===== config.mk =====
export PLATFORM = asap7
export DESIGN_NAME = vga_fetch_out_flat
export DESIGN_NICKNAME = d
export VERILOG_FILES = /design/src/rtl/vga_fetch_out_if.sv /design/src/rtl/vga_fetch_out.sv /design/src/flat_wrapper.sv
export SDC_FILE = /design/constraint.sdc
export NUM_CORES = 1
export LEC_CHECK = 0
export BUFFER_PORTS_ARGS = -buffer_cell BUFx2_ASAP7_75t_R
export CAP_MARGIN = 20
export CELL_PAD_IN_SITES_DETAIL_PLACEMENT = 0
export CELL_PAD_IN_SITES_GLOBAL_PLACEMENT = 2
export CORE_AREA = 1 1 14.3 14.5
export CORNER = WC
export CTS_CLUSTER_SIZE = 14
export DETAILED_ROUTE_END_ITERATION = 6
export DIE_AREA = 0 0 15.3 15.5
export HOLD_SLACK_MARGIN = 12.0
export PLACE_DENSITY_LB_ADDON = 0.1
export SLEW_MARGIN = 20
export SYNTH_ARGS = -nofsm -noshare
export SYNTH_HDL_FRONTEND = slang
export SYNTH_SLANG_ARGS = --single-unit

===== constraint.sdc =====
# times in ps, capacitances in fF
create_clock -name pixClock -period 1040 [get_ports pixClock]
set_clock_uncertainty 5 [all_clocks]
set_input_delay 0 -clock pixClock [delete_from_list [all_inputs] [get_ports pixClock]]
set_output_delay 0 -clock pixClock [all_outputs]
set_load 5 [all_outputs]

===== src/rtl/vga_fetch_out_if.sv =====
// VRAM fetch handshake between the pixel fetch stage and the CPU/video arbiter.
interface vga_fetch_out_if #(
  parameter int unsigned ADDR_W = 15,
  parameter int unsigned DATA_W = 8
);
  logic              vramReq;
  logic [ADDR_W-1:0] vramAddr;
  logic              vramAck;
  logic [DATA_W-1:0] vramData;

  modport master (output vramReq, output vramAddr, input vramAck, input vramData);
  modport slave  (input vramReq, input vramAddr, output vramAck, output vramData);
endinterface


===== src/rtl/vga_fetch_out.sv =====
// VGA pixel fetch/shift stage: prefetches VRAM words into a small FIFO and
// serialises them MSB-first as BPP-bit pixels with optional horizontal doubling.
module vga_fetch_out #(
  parameter int unsigned DATA_W     = 8,
  parameter int unsigned ADDR_W     = 15,
  parameter int unsigned BPP        = 1,
  parameter int unsigned HSCALE     = 1,
  parameter int unsigned LINE_WORDS = 64,
  parameter int unsigned FIFO_DEPTH = 4,
  parameter int unsigned H_TOTAL    = 800,
  parameter int unsigned V_TOTAL    = 525
) (
  input  logic              pixClock,
  input  logic              nReset,
  input  logic [9:0]        hCount,
  input  logic [9:0]        vCount,
  input  logic              hActive,
  input  logic              vActive,
  input  logic [ADDR_W-1:0] baseAddr,
  vga_fetch_out_if.master   vram,
  output logic [BPP-1:0]    pixOut,
  output logic              underrun,
  input  logic              clrUnderrun
);

  localparam int unsigned PPW    = DATA_W / BPP;
  localparam int unsigned PIX_W  = $clog2(PPW + 1);
  localparam int unsigned HOLD_W = (HSCALE > 1) ? $clog2(HSCALE) : 1;
  localparam int unsigned PTR_W  = $clog2(FIFO_DEPTH);
  localparam int unsigned CNT_W  = PTR_W + 1;
  localparam int unsigned FC_W   = $clog2(LINE_WORDS + 1);

  typedef enum logic {IDLE, REQ} fetchState_e;

  fetchState_e       state, stateNext;
  logic              reqNext;
  logic [ADDR_W-1:0] addrNext;
  logic [ADDR_W-1:0] lineBase, lineBaseNext;
  logic [FC_W-1:0]   fetchCnt, fetchCntNext;
  logic              discard, discardNext;

  logic              lineEnd, frameEnd;
  logic              push, pop, load, lastHold, fifoEmpty;

  logic [DATA_W-1:0] fifoMem [FIFO_DEPTH];
  logic [PTR_W-1:0]  wrPtr, rdPtr;
  logic [CNT_W-1:0]  fifoCount;
  logic [DATA_W-1:0] loadWord;

  logic [DATA_W-1:0] shiftReg;
  logic [PIX_W-1:0]  pixLeft;
  logic [HOLD_W-1:0] holdCnt;

  assign lineEnd   = (hCount == 10'(H_TOTAL - 1));
  assign frameEnd  = lineEnd && (vCount == 10'(V_TOTAL - 1));
  // Data acked for a request that straddled a flush is dropped.
  assign push      = (state == REQ) && vram.vramAck && !discard && !lineEnd;
  assign fifoEmpty = (fifoCount == '0);
  assign lastHold  = (pixLeft == PIX_W'(1)) && (holdCnt == HOLD_W'(HSCALE - 1));
  assign load      = hActive && !lineEnd && ((pixLeft == '0) || lastHold);
  assign pop       = load && !fifoEmpty;
  assign loadWord  = fifoEmpty ? '0 : fifoMem[rdPtr];

  // Fetch FSM state register.
  always_ff @(posedge pixClock or negedge nReset) begin
    if (!nReset) begin
      state         <= IDLE;
      vram.vramReq  <= 1'b0;
      vram.vramAddr <= '0;
      lineBase      <= '0;
      fetchCnt      <= '0;
      discard       <= 1'b0;
    end else begin
      state         <= stateNext;
      vram.vramReq  <= reqNext;
      vram.vramAddr <= addrNext;
      lineBase      <= lineBaseNext;
      fetchCnt      <= fetchCntNext;
      discard       <= discardNext;
    end
  end

  // Fetch FSM next state; line end and frame reload override the handshake.
  always_comb begin
    stateNext    = state;
    reqNext      = vram.vramReq;
    addrNext     = vram.vramAddr;
    lineBaseNext = lineBase;
    fetchCntNext = fetchCnt;
    discardNext  = discard;
    case (state)
      IDLE: begin
        if (!lineEnd && vActive && (fetchCnt < FC_W'(LINE_WORDS)) &&
            (fifoCount < CNT_W'(FIFO_DEPTH))) begin
          stateNext = REQ;
          reqNext   = 1'b1;
        end
      end
      REQ: begin
        if (vram.vramAck) begin
          stateNext   = IDLE;
          reqNext     = 1'b0;
          discardNext = 1'b0;
          if (push) begin
            addrNext     = vram.vramAddr + ADDR_W'(1);
            fetchCntNext = fetchCnt + FC_W'(1);
          end
        end
      end
    endcase
    if (frameEnd) begin
      lineBaseNext = baseAddr;
    end else if (lineEnd && vActive) begin
      lineBaseNext = lineBase + ADDR_W'(LINE_WORDS);
    end
    if (lineEnd) begin
      addrNext     = lineBaseNext;
      fetchCntNext = '0;
      if ((state == REQ) && !vram.vramAck) begin
        discardNext = 1'b1;
      end
    end
  end

  // Prefetch FIFO storage.
  always_ff @(posedge pixClock) begin
    if (push) begin
      fifoMem[wrPtr] <= vram.vramData;
    end
  end

  // Prefetch FIFO pointers; flushed at every line end.
  always_ff @(posedge pixClock or negedge nReset) begin
    if (!nReset) begin
      wrPtr     <= '0;
      rdPtr     <= '0;
      fifoCount <= '0;
    end else if (lineEnd) begin
      wrPtr     <= '0;
      rdPtr     <= '0;
      fifoCount <= '0;
    end else begin
      if (push) wrPtr <= wrPtr + PTR_W'(1);
      if (pop)  rdPtr <= rdPtr + PTR_W'(1);
      if (push && !pop) begin
        fifoCount <= fifoCount + CNT_W'(1);
      end else if (pop && !push) begin
        fifoCount <= fifoCount - CNT_W'(1);
      end
    end
  end

  // Pixel shifter: a starved word slot is played out as zeros.
  always_ff @(posedge pixClock or negedge nReset) begin
    if (!nReset) begin
      shiftReg <= '0;
      pixLeft  <= '0;
      holdCnt  <= '0;
      pixOut   <= '0;
    end else if (lineEnd || !hActive) begin
      pixLeft  <= '0;
      holdCnt  <= '0;
      pixOut   <= '0;
    end else if (load) begin
      shiftReg <= loadWord;
      pixOut   <= loadWord[DATA_W-1 -: BPP];
      pixLeft  <= PIX_W'(PPW);
      holdCnt  <= '0;
    end else if (holdCnt == HOLD_W'(HSCALE - 1)) begin
      shiftReg <= shiftReg << BPP;
      pixOut   <= shiftReg[DATA_W-1-BPP -: BPP];
      pixLeft  <= pixLeft - PIX_W'(1);
      holdCnt  <= '0;
    end else begin
      holdCnt  <= holdCnt + HOLD_W'(1);
    end
  end

  // Sticky underrun; a new starvation event wins over a clear.
  always_ff @(posedge pixClock or negedge nReset) begin
    if (!nReset) begin
      underrun <= 1'b0;
    end else if (load && fifoEmpty) begin
      underrun <= 1'b1;
    end else if (clrUnderrun) begin
      underrun <= 1'b0;
    end
  end

  assert property (@(posedge pixClock) disable iff (!nReset)
                   !(push && (fifoCount == CNT_W'(FIFO_DEPTH))));

endmodule

===== src/flat_wrapper.sv =====
// flat-port wrapper written by rule: the top's interface ports become plain ports
module vga_fetch_out_flat 
#(
  parameter int unsigned DATA_W     = 8,
  parameter int unsigned ADDR_W     = 15,
  parameter int unsigned BPP        = 1,
  parameter int unsigned HSCALE     = 1,
  parameter int unsigned LINE_WORDS = 64,
  parameter int unsigned FIFO_DEPTH = 4,
  parameter int unsigned H_TOTAL    = 800,
  parameter int unsigned V_TOTAL    = 525
)
  (pixClock, nReset, hCount, vCount, hActive, vActive, baseAddr, pixOut, underrun, clrUnderrun, vram_vramReq, vram_vramAddr, vram_vramAck, vram_vramData);
  vga_fetch_out_if #(.ADDR_W(ADDR_W), .DATA_W(DATA_W)) vram_i ();
  input  logic pixClock;
  input  logic nReset;
  input  logic [9:0] hCount;
  input  logic [9:0] vCount;
  input  logic hActive;
  input  logic vActive;
  input  logic [ADDR_W-1:0] baseAddr;
  output logic [BPP-1:0] pixOut;
  output logic underrun;
  input  logic clrUnderrun;
  output wire logic [$bits(vram_i.vramReq)-1:0] vram_vramReq;
  output wire logic [$bits(vram_i.vramAddr)-1:0] vram_vramAddr;
  input wire logic [$bits(vram_i.vramAck)-1:0] vram_vramAck;
  input wire logic [$bits(vram_i.vramData)-1:0] vram_vramData;
  assign vram_vramReq = vram_i.vramReq;
  assign vram_vramAddr = vram_i.vramAddr;
  assign vram_i.vramAck = vram_vramAck;
  assign vram_i.vramData = vram_vramData;
  vga_fetch_out #(.DATA_W(DATA_W), .ADDR_W(ADDR_W), .BPP(BPP), .HSCALE(HSCALE), .LINE_WORDS(LINE_WORDS), .FIFO_DEPTH(FIFO_DEPTH), .H_TOTAL(H_TOTAL), .V_TOTAL(V_TOTAL)) u_core (.pixClock(pixClock), .nReset(nReset), .hCount(hCount), .vCount(vCount), .hActive(hActive), .vActive(vActive), .baseAddr(baseAddr), .vram(vram_i), .pixOut(pixOut), .underrun(underrun), .clrUnderrun(clrUnderrun));
endmodule

# Yosys cells after proc, flatten, opt, wreduce, memory -nomap -nowiden
# Memories as Yosys holds them, arrays and structs flattened.
# Index checks and enable logic that the tools add are counted.
[totals] register_bits=61 mem_bits_rw=32 input_bits=49 output_inout_bits=18 word_cells=115 memories=1
[mem_list] name="u_core.fifoMem" words=4 word_bits=8 read_ports=1 rd_ports_with_merged_regs=0 write_ports=1 line_no="vga_fetch_out.sv:45" text="logic [DATA_W-1:0] fifoMem [FIFO_DEPTH];"
[op_classes] n_addsub=9 order_cmp=2 n_eq_ne=7 n_mux=43 bitwise_logic=3 reduce_logical=36
[ops] operator="$mux W15" n=6
[ops] operator="$mux W7" n=6
[ops] operator="$eq A10 B10 Y1 const B" n=2
[ops] operator="$mux W1" n=18
[ops] operator="$logic_and A1 B1 Y1" n=16
[ops] operator="$add A15 B1 Y15 const B" n=1
[ops] operator="$add A15 B7 Y15 const B" n=1
[ops] operator="$mux W4" n=3
[ops] operator="$reduce_bool A2 Y1" n=5
[ops] operator="$mux W3" n=3
[ops] operator="$mux W2" n=4
[ops] operator="$mux W8" n=1
[ops] operator="$add A7 B1 Y7 const B" n=1
[ops] operator="$logic_not A1 Y1" n=7
[ops] operator="$lt A7 B7 Y1 const B" n=1
[ops] operator="$add A2 B1 Y2 const B" n=2
[ops] operator="$eq A4 B1 Y1 const B" n=1
[ops] operator="$logic_not A4 Y1" n=1
[ops] operator="$ne A2 B1 Y1 const B" n=2
[ops] operator="$pmux W1 S2" n=2
[ops] operator="$reduce_and A2 Y1" n=2
[ops] operator="$sub A4 B1 Y4 const B" n=1
[ops] operator="$add A3 B1 Y3 const B" n=1
[ops] operator="$logic_not A3 Y1" n=1
[ops] operator="9 further kinds" n=12

# Logic depth before layout (Yosys ltp)
# Gate-level depths: netlist of run 1.
[logic_depth] ltp_word=9 mapped_depth=8 depth_no_buf=5

# Worst setup path before layout of run 1
# No wires, ideal clock.
[synth_path] path_kind="reg-to-reg" startpoint="reg, netlist name u_core.vram.vramAddr[5]" endpoint="reg, netlist name u_core.vram.vramAddr[13]" setup_ps=34.3 arrival_ps=441.8 required_time_ps=1000.7 path_slack_ps=558.9 stages_incl_launch_ff=7 n_path_buf=1 synth_period_minus_slack_ps=481.1 path_cell_list="DFFASRHQNx1 OR5x1 OR5x1 BUFx6f OR5x2 NAND2x1 AO22x2"
[synth_via] elab_chain_len=5
[synth_lines] element="$add A15 B1 Y15" line_no="vga_fetch_out.sv:105" text="addrNext = vram.vramAddr + ADDR_W'(1);"
[synth_lines] element="$mux W15" line_no="vga_fetch_out.sv:104" text="if (push) begin"
[synth_lines] element="$mux W15" line_no="vga_fetch_out.sv:100" text="if (vram.vramAck) begin"
[synth_lines] element="$mux W15" line_no="vga_fetch_out.sv:91" text="case (state)"
[synth_lines] element="$mux W15" line_no="vga_fetch_out.sv:116" text="if (lineEnd) begin"
# No other way between the ends. The select of a mux whose other input is x is not followed.
# A chain may end at the register's enable or synchronous reset.

# Worst setup path in the final report of run 1
[layout_path] startpoint="reg u_core.state" endpoint="mem u_core.fifoMem[0][7]"
[layout_via] elab_chain_len=5
[layout_lines] element="start: declaration" line_no="vga_fetch_out.sv:35" text="fetchState_e state, stateNext;"
[layout_lines] element="start signal: assignment" line_no="vga_fetch_out.sv:74" text="state <= stateNext;"
[layout_lines] element="$logic_and A1 B1 Y1 (3 in a row)" line_no="vga_fetch_out.sv:57" text="assign push = (state == REQ) && vram.vramAck && !discard && !lineEnd;"
[layout_lines] element="$mux W1" line_no="vga_fetch_out.sv:127" text="if (push) begin"
[layout_lines] element="$mux W1 (not written as such)" line_no="vga_fetch_out.sv:128" text="fifoMem[wrPtr] <= vram.vramData;"
[layout_lines] element="end: declaration" line_no="vga_fetch_out.sv:45"
# No other way between the ends.

==> metrics.cfg, run 1 <==
[setup_path]
cp_slowest_cell = DFFASRHQNx1
crit_arrival_ps = 611
crit_fanout = 16
rr_worst_depth = 5
rr_startpoint = u_core.state
crit_path_end_kind = flip-flop
crit_chain = OR3x1 -> OR4x1 -> NAND2x1 -> OA21x2 -> BUFx2
startpoint = u_core.state
startpoint_type = flip-flop
cp.depth = 5
cp_top_family = simple AND/OR/NAND/NOR gates
cpPeakStageDelay_ps = 151
crit_type = flip-flop to flip-flop
cp.required_ps = 1114
cp_num_buf_inv = 1

[run]
cap_violations = 0

[detailed_routing]
dr_wl_m3_um = 714
wl_m2_um = 630
num_vias = 5513
dr.max_layer_used = M5
drcViolationCount = 0
drt_iter0_drc = 178
wire_per_inst_um = 1.80
wl_mm = 1.52
ant_nets = 0
drt_pass1_iterations = 4
vias_per_cell = 6.56
wl_m4_um = 103

[floorplanning]
die_width_um = 15.3
initial_core_util_pct = 42.3
rows = 49
dieArea_sq_um = 237
core_sq_um = 175
die_y_um = 15.5
ios = 67

[worst_hold_path]
hold_path_depth = 6
min_from = vram_vramAck
hold_path.class = primary input to flip-flop

[global_route]
grtUsageTotal_pct = 8.07
grt-ovfl-total = 0
grt_pass1_wl_mm = 2.48
grt_pass1_vias = 5302
grt_max_degree = 35

[sta]
slew_headroom_pct = 28.3
hold_viol = 0
max_freq_mhz = 1860
setup_tns_ps = 0
finalCritPeriodShare_pct = 51.6
worst_slew_pin_slew_ps = 230
rsz0062_at_grt = no
setup_viol = 0
drv_slew = 0
fin_crit_ps = 537

[yosys]
yosysWarnings = 1
ys_seq_elements = 92
synthArstFlopShare_pct = 65.2
syn_area_sq_um = 74.0
ys_seq_area_share_pct = 43.3
syn_inst = 537
synth_ff_type = DFFASRHQNx1
ys_types = 40
postSynthAreaPerCell_sq_um = 0.138

[power]
total_power_w = 0.000382
power_density_nw_per_um2 = 4220
irDropWorstVdd_mv = 1.09
p_leak_nw = 902

[run_status]
status = completed

[clocking]
cts_root_buf = BUFx4
clkSinkCount = 92
clkTransAtPathRegs_ps = 43
tritoncts = built
clk_latency_ps = 97
cts_inserted_buffers = 9
postCtsSetupBuffers = 0
ctsHoldBuffers = 98
ctsResizeCount = 0
clk_path_buf_depth = 2
h-tree-depth = 3

[place]
io_buffers = 66
gp_congestion = 0.532
dpl.hpwl_mm = 1.06

[finish]
nNetsFinal = 787
layout_commonest_cell = BUFx2
diodes = 0
area_delta_synth_final_pct = 22.3
drive_gt1_share_pct = 40.1
layout_common_cells = 170 x BUFx2, 70 x INVx1, 60 x DFFASRHQNx1, 60 x TIEHIx1, 55 x NAND2x1

-- report_power, final --
group	switching [W]	internal (W)	total, W
clock	0.0000295	0.0000225	0.0000520
combinational	0.0000742	0.0000934	0.000168
sequential	0.0000308	0.000131	0.000162
total	0.000135	0.000247	0.000382
-- cell families after synthesis --
group | share of synthesized area, %
flip-flops | 43.3
other | 0.0591
XOR/XNOR | 3.25
buffers and inverters | 8.76
AO/OA/AOI/OAI | 20.4
AND/OR/NAND/NOR | 24.2
-- stage by stage --
| stage | setup slack [ps] | hold WS, ps | utilization, % | instances | area, sq um |
|---|---|---|---|---|---|
| finish | 503 | 16.5 | 51.7 | 841 | 90.6 |
| global route | 480 | 12.0 | 51.7 | 841 | 90.6 |
| CTS | 507 | 12.1 | 51.6 | 838 | 90.4 |
| detailed placement | 501 | 26.5 | 46.4 | 724 | 81.2 |
| global placement | 506 | 27.0 | 46.4 | 724 | 81.2 |
| floorplan | 559 | -33.2 | - | 596 | 76.6 |
-- flip-flops by register name, indices dropped and copies added, names as in the netlist --
name and cells:
u_core.lineBase 15, u_core.underrun 1, u_core.pixOut 1, u_core.shiftReg 7
u_core.fetchCnt 7, u_core.fifoMem 32, u_core.vram.vramAddr 15, u_core.vram.vramReq 1
u_core.fifoCount 3, u_core.pixLeft 4, u_core.state 1, u_core.rdPtr 2
u_core.discard 1, u_core.wrPtr 2
-- cells in the mapped netlist (4+ instances only) --
| cell | number | area (sq um) |
|---|---|---|
| BUFx2 | 27 | 1.97 |
| DFFHQNx1 | 32 | 9.33 |
| NAND2x1 | 55 | 4.81 |
| BUFx3 | 6 | 0.525 |
| NOR2x1 | 17 | 1.49 |
| DFFASRHQNx1 | 60 | 22.7 |
| INVx1 | 70 | 3.06 |
| OA21x2 | 45 | 4.59 |
| AND3x1 | 20 | 1.75 |
| AND2x2 | 17 | 1.49 |
| OR4x1 | 14 | 1.43 |
| AO31x2 | 5 | 1.17 |
| AOI21x1 | 8 | 0.933 |
| AND5x1 | 4 | 0.467 |
| BUFx6f | 6 | 0.875 |
| OAI21x1 | 11 | 1.28 |
| OR2x2 | 8 | 0.700 |
| OA211x2 | 13 | 1.52 |
| OR5x1 | 9 | 1.05 |
| AO221x1 | 9 | 1.31 |
| AND4x1 | 13 | 1.33 |
| XNOR2x2 | 12 | 1.92 |
| OR3x1 | 17 | 1.49 |
| NOR3x1 | 5 | 0.802 |
| AO21x1 | 34 | 2.97 |
-- worst register-to-register path, stage by stage (launching register included) --
cell and delay, ps:
DFFASRHQNx1 151, OR3x1 104, OR4x1 143, NAND2x1 50
OA21x2 39, BUFx2 28
-- worst paths after layout --
kind / slack (ps) / to
max: 503 / u_core.fifoMem[0][7]
min: 16 / u_core.state
max reg2reg: 503 / u_core.fifoMem[0][7]
min reg2reg: 74 / u_core.lineBase[1]
max in group asynchronous: 950 / u_core.vram.vramAddr[10]
min in group asynchronous: 18 / u_core.shiftReg[3]
-- layout make-up --
cell class	instances	area (sq um)
clock buffers	11	1.43
clock inverters	5	0.627
fillers	1010	84.5
inverters	71	3.12
multi-input cells	334	35.4
flip-flops and latches	92	32.1
well taps	98	2.86
tie cells	60	2.62
repair buffers	170	12.4
-- layer usage --
metal | vias to the layer above | GRT usage (%)
M4 | 59 | 1.89
M5 | 0 | 3.15
M7 | - | 0
M3 | 236 | 15.5
M6 | 0 | 0
M1 | 2171 | -
M2 | 3047 | 19.2
(Power assumes the default switching activity.)
==> inputs of run 2 (changes only) <==
Settings changed: CORE_AREA 1 1 14.3 14.5 to 1 1 14.9 15.1, DIE_AREA 0 0 15.3 15.5 to 0 0 15.9 16.1.
Clock period 1040 ps to 540 ps, I/O delays scaled along.
==> run 2 against run 1 <==
First-iteration DRC count fell by 21%. Die area is 7.9% higher. Core utilization shrank 2.7 points. Cell count increased by 3.2%. Final area up 3.1%. Sequential share of layout area decreased by 1.1 points. Worst setup slack worse by 460 ps. Count of clock-buffer cells in the layout unchanged. Non-clock buffer count rose by 23. Maximum frequency increased by 7.7%. Power is 100% higher. Highest routed layer unchanged.
==> metrics.cfg, run 2 (same netlist as run 1, synthesis figures left out) <==
[clocking]
clk_path_buf_depth = 2  ; unchanged
h-tree-depth = 3  ; unchanged
cts_root_buf = BUFx4  ; unchanged
postCtsSetupBuffers = 0  ; unchanged
tritoncts = built  ; unchanged
cts_inserted_buffers = 9  ; unchanged
clkTransAtPathRegs_ps = 49  ; was 43 ps
clkSinkCount = 92  ; unchanged
clk_latency_ps = 100  ; was 97 ps

[detailed_routing]
num_vias = 5672  ; was 5,513
wl_m2_um = 679  ; was 630 um
vias_per_cell = 6.53  ; was 6.56
ant_nets = 0  ; unchanged
wl_mm = 1.58  ; was 1.52 mm
drt_iter0_drc = 141  ; was 178
dr_wl_m3_um = 741  ; was 714 um
wire_per_inst_um = 1.82  ; was 1.80 um
dr.max_layer_used = M5  ; unchanged
drcViolationCount = 0  ; unchanged
wl_m4_um = 92  ; was 103 um
drt_pass1_iterations = 4  ; unchanged

[run_status]
status = completed  ; unchanged

[setup_path]
reg2reg_to = u_core.fifoMem[1][4]  ; was u_core.fifoMem[0][7]
cpPeakStageDelay_ps = 143  ; was 151 ps
startpoint = u_core.state  ; unchanged
rr_startpoint = u_core.state  ; unchanged
crit_fanout = 16  ; unchanged
startpoint_type = flip-flop  ; unchanged
crit_arrival_ps = 574  ; was 611 ps
timing.critical_path.mode_cell = BUFx2
rr_worst_depth = 6  ; was 5
crit_chain = OR3x1 -> OR4x1 -> BUFx2 -> NAND2x1 -> OA21x2 -> BUFx2  ; was OR3x1 -> OR4x1 -> NAND2x1 -> OA21x2 -> BUFx2
crit_type = flip-flop to flip-flop  ; unchanged
crit_path_end_kind = flip-flop  ; unchanged
endpoint = u_core.fifoMem[1][4]  ; was u_core.fifoMem[0][7]
cp.required_ps = 615  ; was 1114 ps
rrSetupSlack_ps = 42  ; was 503 ps
cp_slowest_cell = DFFASRHQNx1  ; unchanged

[finish]
area_delta_synth_final_pct = 26.2  ; was 22.3%
layout_common_cells = 189 x BUFx2, 70 x INVx1, 60 x DFFASRHQNx1, 60 x TIEHIx1, 55 x NAND2x1  ; was 170 x BUFx2, 70 x INVx1, 60 x DFFASRHQNx1, 60 x TIEHIx1, 55 x NAND2x1
largest_reg_flops = 32  ; unchanged
reg.largest.list = u_core.fifoMem (32), u_core.lineBase (15), u_core.vram.vramAddr (15)  ; unchanged
multi_input_area_sq_um = 35.4  ; unchanged
register_area_sq_um = 32.1  ; unchanged
diodes = 0  ; unchanged
regMostFlops = u_core.fifoMem  ; unchanged
layout_commonest_cell = BUFx2  ; unchanged
nNetsFinal = 810  ; was 787
drive_gt1_share_pct = 41.9  ; was 40.1%
final.fill_count = 1042  ; was 1,010

[floorplanning]
rows = 51  ; was 49
die_y_um = 16.1  ; was 15.5 um
dieArea_sq_um = 256  ; was 237 sq um
core_sq_um = 190  ; was 175 sq um
ios = 67  ; unchanged
die_width_um = 15.9  ; was 15.3 um
initial_core_util_pct = 38.9  ; was 42.3%

[place]
io_buffers = 66  ; unchanged
gp_congestion = 0.529  ; was 0.532
dpl.hpwl_mm = 1.11  ; was 1.06 mm

[sta]
worst_slew_pin_slew_ps = 179  ; was 230 ps
max_freq_mhz = 2010  ; was 1860 MHz
finalCritPeriodShare_pct = 92.3  ; was 51.6%
slew_headroom_pct = 44.0  ; was 28.3%
drv_slew = 0  ; unchanged
setup_tns_ps = 0  ; unchanged
rsz0062_at_grt = no  ; unchanged
hold_viol = 0  ; unchanged
fin_crit_ps = 498  ; was 537 ps
setup_viol = 0  ; unchanged

[power]
power_density_nw_per_um2 = 8230  ; was 4220 nW/um^2
p_leak_nw = 948  ; was 902 nW
irDropWorstVdd_mv = 2.96  ; was 1.09 mV
total_power_w = 0.000769  ; was 0.000382 W

[run]
cap_violations = 0  ; unchanged

[global_route]
grt_max_degree = 43  ; was 35
grt_pass1_wl_mm = 2.59  ; was 2.48 mm
grt_pass1_vias = 5430  ; was 5,302
grtUsageTotal_pct = 7.83  ; was 8.07%
grt-ovfl-total = 0  ; unchanged

[worst_hold_path]
hold_path.class = primary input to flip-flop  ; unchanged

[run 2: cell count changes in the layout (fill, tap and decap cells not counted), moves of 2 or more]
cell       before  now
BUFx2         170  189
BUFx3           1    3
CKINVDCx8       0    2
INVx3           2    0
[run 2: routing by layer]
| layer | vias to the layer above | GRT usage, % |
|---|---|---|
| M7 | - | 0 |
| M4 | 57 | 1.78 |
| M2 | 3169 | 19.0 |
| M3 | 229 | 14.8 |
| M6 | 0 | 0 |
| M5 | 0 | 2.82 |
| M1 | 2217 | - |
[run 2: final cells by class]
cell class	count	area share [%]
flip-flops and latches	92	34.3
repair buffers	193	15.2
inverters	71	3.34
multi-input cells	334	37.9
tie cells	60	2.81
well taps	102	3.18
clock inverters	5	1.30
clock buffers	11	1.92
[run 2: stage by stage]
| stage | utilization (%) | std cells | hold WS [ps] | setup WS [ps] | cell area (sq um) |
|---|---|---|---|---|---|
| after floorplan | - | 596 | -33.2 | 58.9 | 76.6 |
| after global placement | 43.2 | 741 | 26.9 | 60.2 | 82.2 |
| after detailed placement | 43.2 | 741 | 27.3 | 59.1 | 82.2 |
| after CTS | 49.1 | 868 | 14.6 | 41.9 | 93.4 |
| after global routing | 49.1 | 868 | 13.6 | 19.6 | 93.4 |
| final | 49.1 | 868 | 18.1 | 41.6 | 93.4 |
[run 2: power breakdown]
part           leakage, nW  total [W]  internal, W  switching [W]
logic                  646   0.000337     0.000185       0.000151
registers              256   0.000308     0.000252      0.0000555
clock network         46.6   0.000124    0.0000594      0.0000647
total                  948   0.000769     0.000497       0.000271
[run 2: critical path: cells and delay by family (launching register included)]
family | cells | cell delay (ps)
and+or+nand+nor | 3 | 196
buffers and inverters | 2 | 94
DFF | 1 | 143
AOI/OAI and AO/OA | 1 | 35
[run 2: worst min path at each step]
| stage | startpoint | to | slack, ps | depth (start not counted) |
|---|---|---|---|---|
| finish | hCount[8] | u_core.fifoCount[1] | 18 | 3 |
| global route | baseAddr[5] | u_core.lineBase[5] | 14 | 6 |
| CTS | hCount[8] | u_core.fifoCount[1] | 15 | 3 |
| detailed placement | vram_vramAck | u_core.state | 27 | 2 |
| global placement | vram_vramAck | u_core.state | 27 | 2 |
| floorplan | nReset | u_core.discard | -33 | 0 |
[run 2: repair_timing]
action / in CTS / in global routing
setup endpoints to repair: 0 / 0
hold endpoints to repair: 125 / 0
hold buffers: 111 / 0
==> inputs of run 3 (changes only) <==
Clock period 540 ps to 470 ps, I/O delays scaled along.
==> run 3 against run 2 <==
Power increased by 11%. Critical endpoint is now u_core.vram.vramAddr[8]. Non-clock buffer count unchanged. Global-route usage is 0.34 points lower. Count of clock-buffer cells in the layout up 1. Via count is 0.23% lower. Largest power group unchanged. Cell count stayed put. Clock power decreased by 5%. Die area unchanged. Final area shrank 0.94%. Maximum frequency increased by 8.7%.
==> metrics.cfg, run 3 (same netlist as run 1, synthesis figures left out) <==
[run_status]
status = completed  ; unchanged

[setup_path]
crit_path_end_kind = flip-flop  ; unchanged
startpoint_type = flip-flop  ; unchanged
timing.critical_path.mode_cell = OR5x1  ; was BUFx2
cpPeakStageDelay_ps = 112  ; was 143 ps
cp.required_ps = 554  ; was 615 ps
crit_chain = OR5x1 -> OR5x1 -> BUFx2 -> OR3x1 -> AO21x1 -> OA211x2  ; was OR3x1 -> OR4x1 -> BUFx2 -> NAND2x1 -> OA21x2 -> BUFx2
crit_type = flip-flop to flip-flop  ; unchanged
cp_slowest_cell = DFFASRHQNx1  ; unchanged
crit_arrival_ps = 542  ; was 574 ps
crit_fanout = 6  ; was 16

[sta]
rsz0062_at_grt = no  ; unchanged
hold_viol = 0  ; unchanged
setup_viol = 0  ; unchanged
finalCritPeriodShare_pct = 97.6  ; was 92.3%
slew_headroom_pct = 49.2  ; was 44.0%
drv_slew = 0  ; unchanged
max_freq_mhz = 2180  ; was 2010 MHz
worst_slack_ps = 11.5  ; was 41.6 ps
fin_crit_ps = 459  ; was 498 ps
worst_slew_pin_slew_ps = 163  ; was 179 ps

[power]
p_leak_nw = 945  ; was 948 nW
p_switching_w = 0.000301  ; was 0.000271 W
p_clk_share_pct = 13.8  ; was 16.1%
seq_power_share_pct = 40.5  ; was 40.1%
irDropWorstVdd_mv = 2.54  ; was 2.96 mV
intPower_w = 0.000555  ; was 0.000497 W
power_density_nw_per_um2 = 9260  ; was 8230 nW/um^2
total_power_w = 0.000857  ; was 0.000769 W
combinationalPowerShare_pct = 45.7  ; was 43.8%
netSwitchingFraction_pct = 35.2  ; about the same

[clocking]
cts_root_buf = BUFx4  ; unchanged
h-tree-depth = 3  ; unchanged
tritoncts = built  ; unchanged
postCtsSetupBuffers = 0  ; unchanged
clkSinkCount = 92  ; unchanged
cts_inserted_buffers = 9  ; unchanged
clk_latency_ps = 99  ; was 100 ps
clk_path_buf_depth = 2  ; unchanged
clkTransAtPathRegs_ps = 43  ; was 49 ps

[global_route]
grtUsageTotal_pct = 7.49  ; was 7.83%
grt_pass1_wl_mm = 2.48  ; was 2.59 mm
grt_max_degree = 35  ; was 43
grt_pass1_vias = 5288  ; was 5,430
grt-ovfl-total = 0  ; unchanged

[finish]
layout_common_cells = 185 x BUFx2, 70 x INVx1, 60 x DFFASRHQNx1, 60 x TIEHIx1, 55 x NAND2x1  ; was 189 x BUFx2, 70 x INVx1, 60 x DFFASRHQNx1, 60 x TIEHIx1, 55 x NAND2x1
fin_util_pct = 48.6  ; was 49.1%
diodes = 0  ; unchanged
area_delta_synth_final_pct = 25.0  ; was 26.2%
reg.largest.list = u_core.fifoMem (32), u_core.lineBase (15), u_core.vram.vramAddr (15)  ; unchanged
nNetsFinal = 810  ; unchanged
fin_cells = 868  ; unchanged
largest_reg_flops = 32  ; unchanged
layout_commonest_cell = BUFx2  ; unchanged
regMostFlops = u_core.fifoMem  ; unchanged
drive_gt1_share_pct = 41.9  ; unchanged

[floorplanning]
rows = 51  ; unchanged
die_y_um = 16.1  ; unchanged
core_sq_um = 190  ; unchanged
ios = 67  ; unchanged
die_width_um = 15.9  ; unchanged
dieArea_sq_um = 256  ; unchanged
initial_core_util_pct = 38.9  ; unchanged

[detailed_routing]
num_vias = 5659  ; was 5,672
vias_per_cell = 6.52  ; was 6.53
wire_per_inst_um = 1.78  ; was 1.82 um
drcViolationCount = 0  ; unchanged
ant_nets = 0  ; unchanged
wl_mm = 1.54  ; was 1.58 mm
drt_iter0_drc = 147  ; was 141
drt_pass1_iterations = 3  ; was 4

[place]
dp_cells = 751  ; was 741
gp_congestion = 0.555  ; was 0.529
dpl.hpwl_mm = 1.09  ; was 1.11 mm
preCtsSetupSlack_ps = 23.1  ; was 59.1 ps
io_buffers = 66  ; unchanged

[run]
cap_violations = 0  ; unchanged

[worst_hold_path]
hold_path.class = primary input to flip-flop  ; unchanged

-- run 3: repair_timing --
item	4_1_cts	5_1_grt
endpoints found under the setup margin	0	0
endpoints found under the hold margin	117	0
hold buffers	101	0
-- run 3: critical path, delay by kind of cell (launching register included) --
family	cells	cell delay (ps)
compound gates	2	83
flops	1	112
buf+inv	1	48
simple gates	3	202
-- run 3: worst paths after layout --
kind                                              start                 endpoint  slack (ps)  cells after the start
worst min-delay path                       vram_vramAck             u_core.state          18                      6
min in group asynchronous                        nReset          u_core.underrun          34                      7
worst min register to register       u_core.lineBase[3]       u_core.lineBase[3]          75                      1
max in group asynchronous                        nReset       u_core.shiftReg[3]         329                      8
worst max register to register  u_core.vram.vramAddr[3]  u_core.vram.vramAddr[8]          11                      6
worst max-delay path            u_core.vram.vramAddr[3]  u_core.vram.vramAddr[8]          11                      6
-- run 3: power groups by stage --
stage	logic, W	clock network (W)	registers (W)
after CTS	0.000394	0.000120	0.000347
after detailed placement	0.000381	0	0.000353
final	0.000392	0.000118	0.000347
after global placement	0.000378	0	0.000353
after floorplan	0.000323	0	0.000351
after global routing	0.000413	0.000127	0.000353
-- run 3: through the flow --
stage	TNS, ps	hold WS [ps]	instance area (sq um)
after global routing	0	15.0	92.5
after CTS	0	14.3	92.5
final	0	18.0	92.5
after detailed placement	0	28.3	83.2
after floorplan	-1.86	-33.2	76.6
after global placement	0	26.7	83.2
-- run 3: layout make-up --
cell class | instances | area (sq um)
fillers | 1060 | 97.8
clock inverters | 4 | 0.394
repair buffers | 193 | 14.4
clock buffers | 12 | 1.55
multi-input cells | 334 | 35.4
inverters | 71 | 3.12
flip-flops and latches | 92 | 32.1
well taps | 102 | 2.97
tie cells | 60 | 2.62
-- run 3: per-layer routing --
| metal | vias up | routed length (um) | global-route usage [%] | share of wire (%) |
|---|---|---|---|---|
| M5 | 0 | 69 | 2.80 | 4.5 |
| M2 | 3175 | 706 | 19.1 | 46 |
| M6 | 0 | 0 | 0 | 0 |
| M7 | - | 0 | 0 | 0 |
| M3 | 211 | 690 | 13.4 | 45 |
| M1 | 2217 | - | - | - |
| M4 | 56 | 77 | 1.74 | 5.0 |
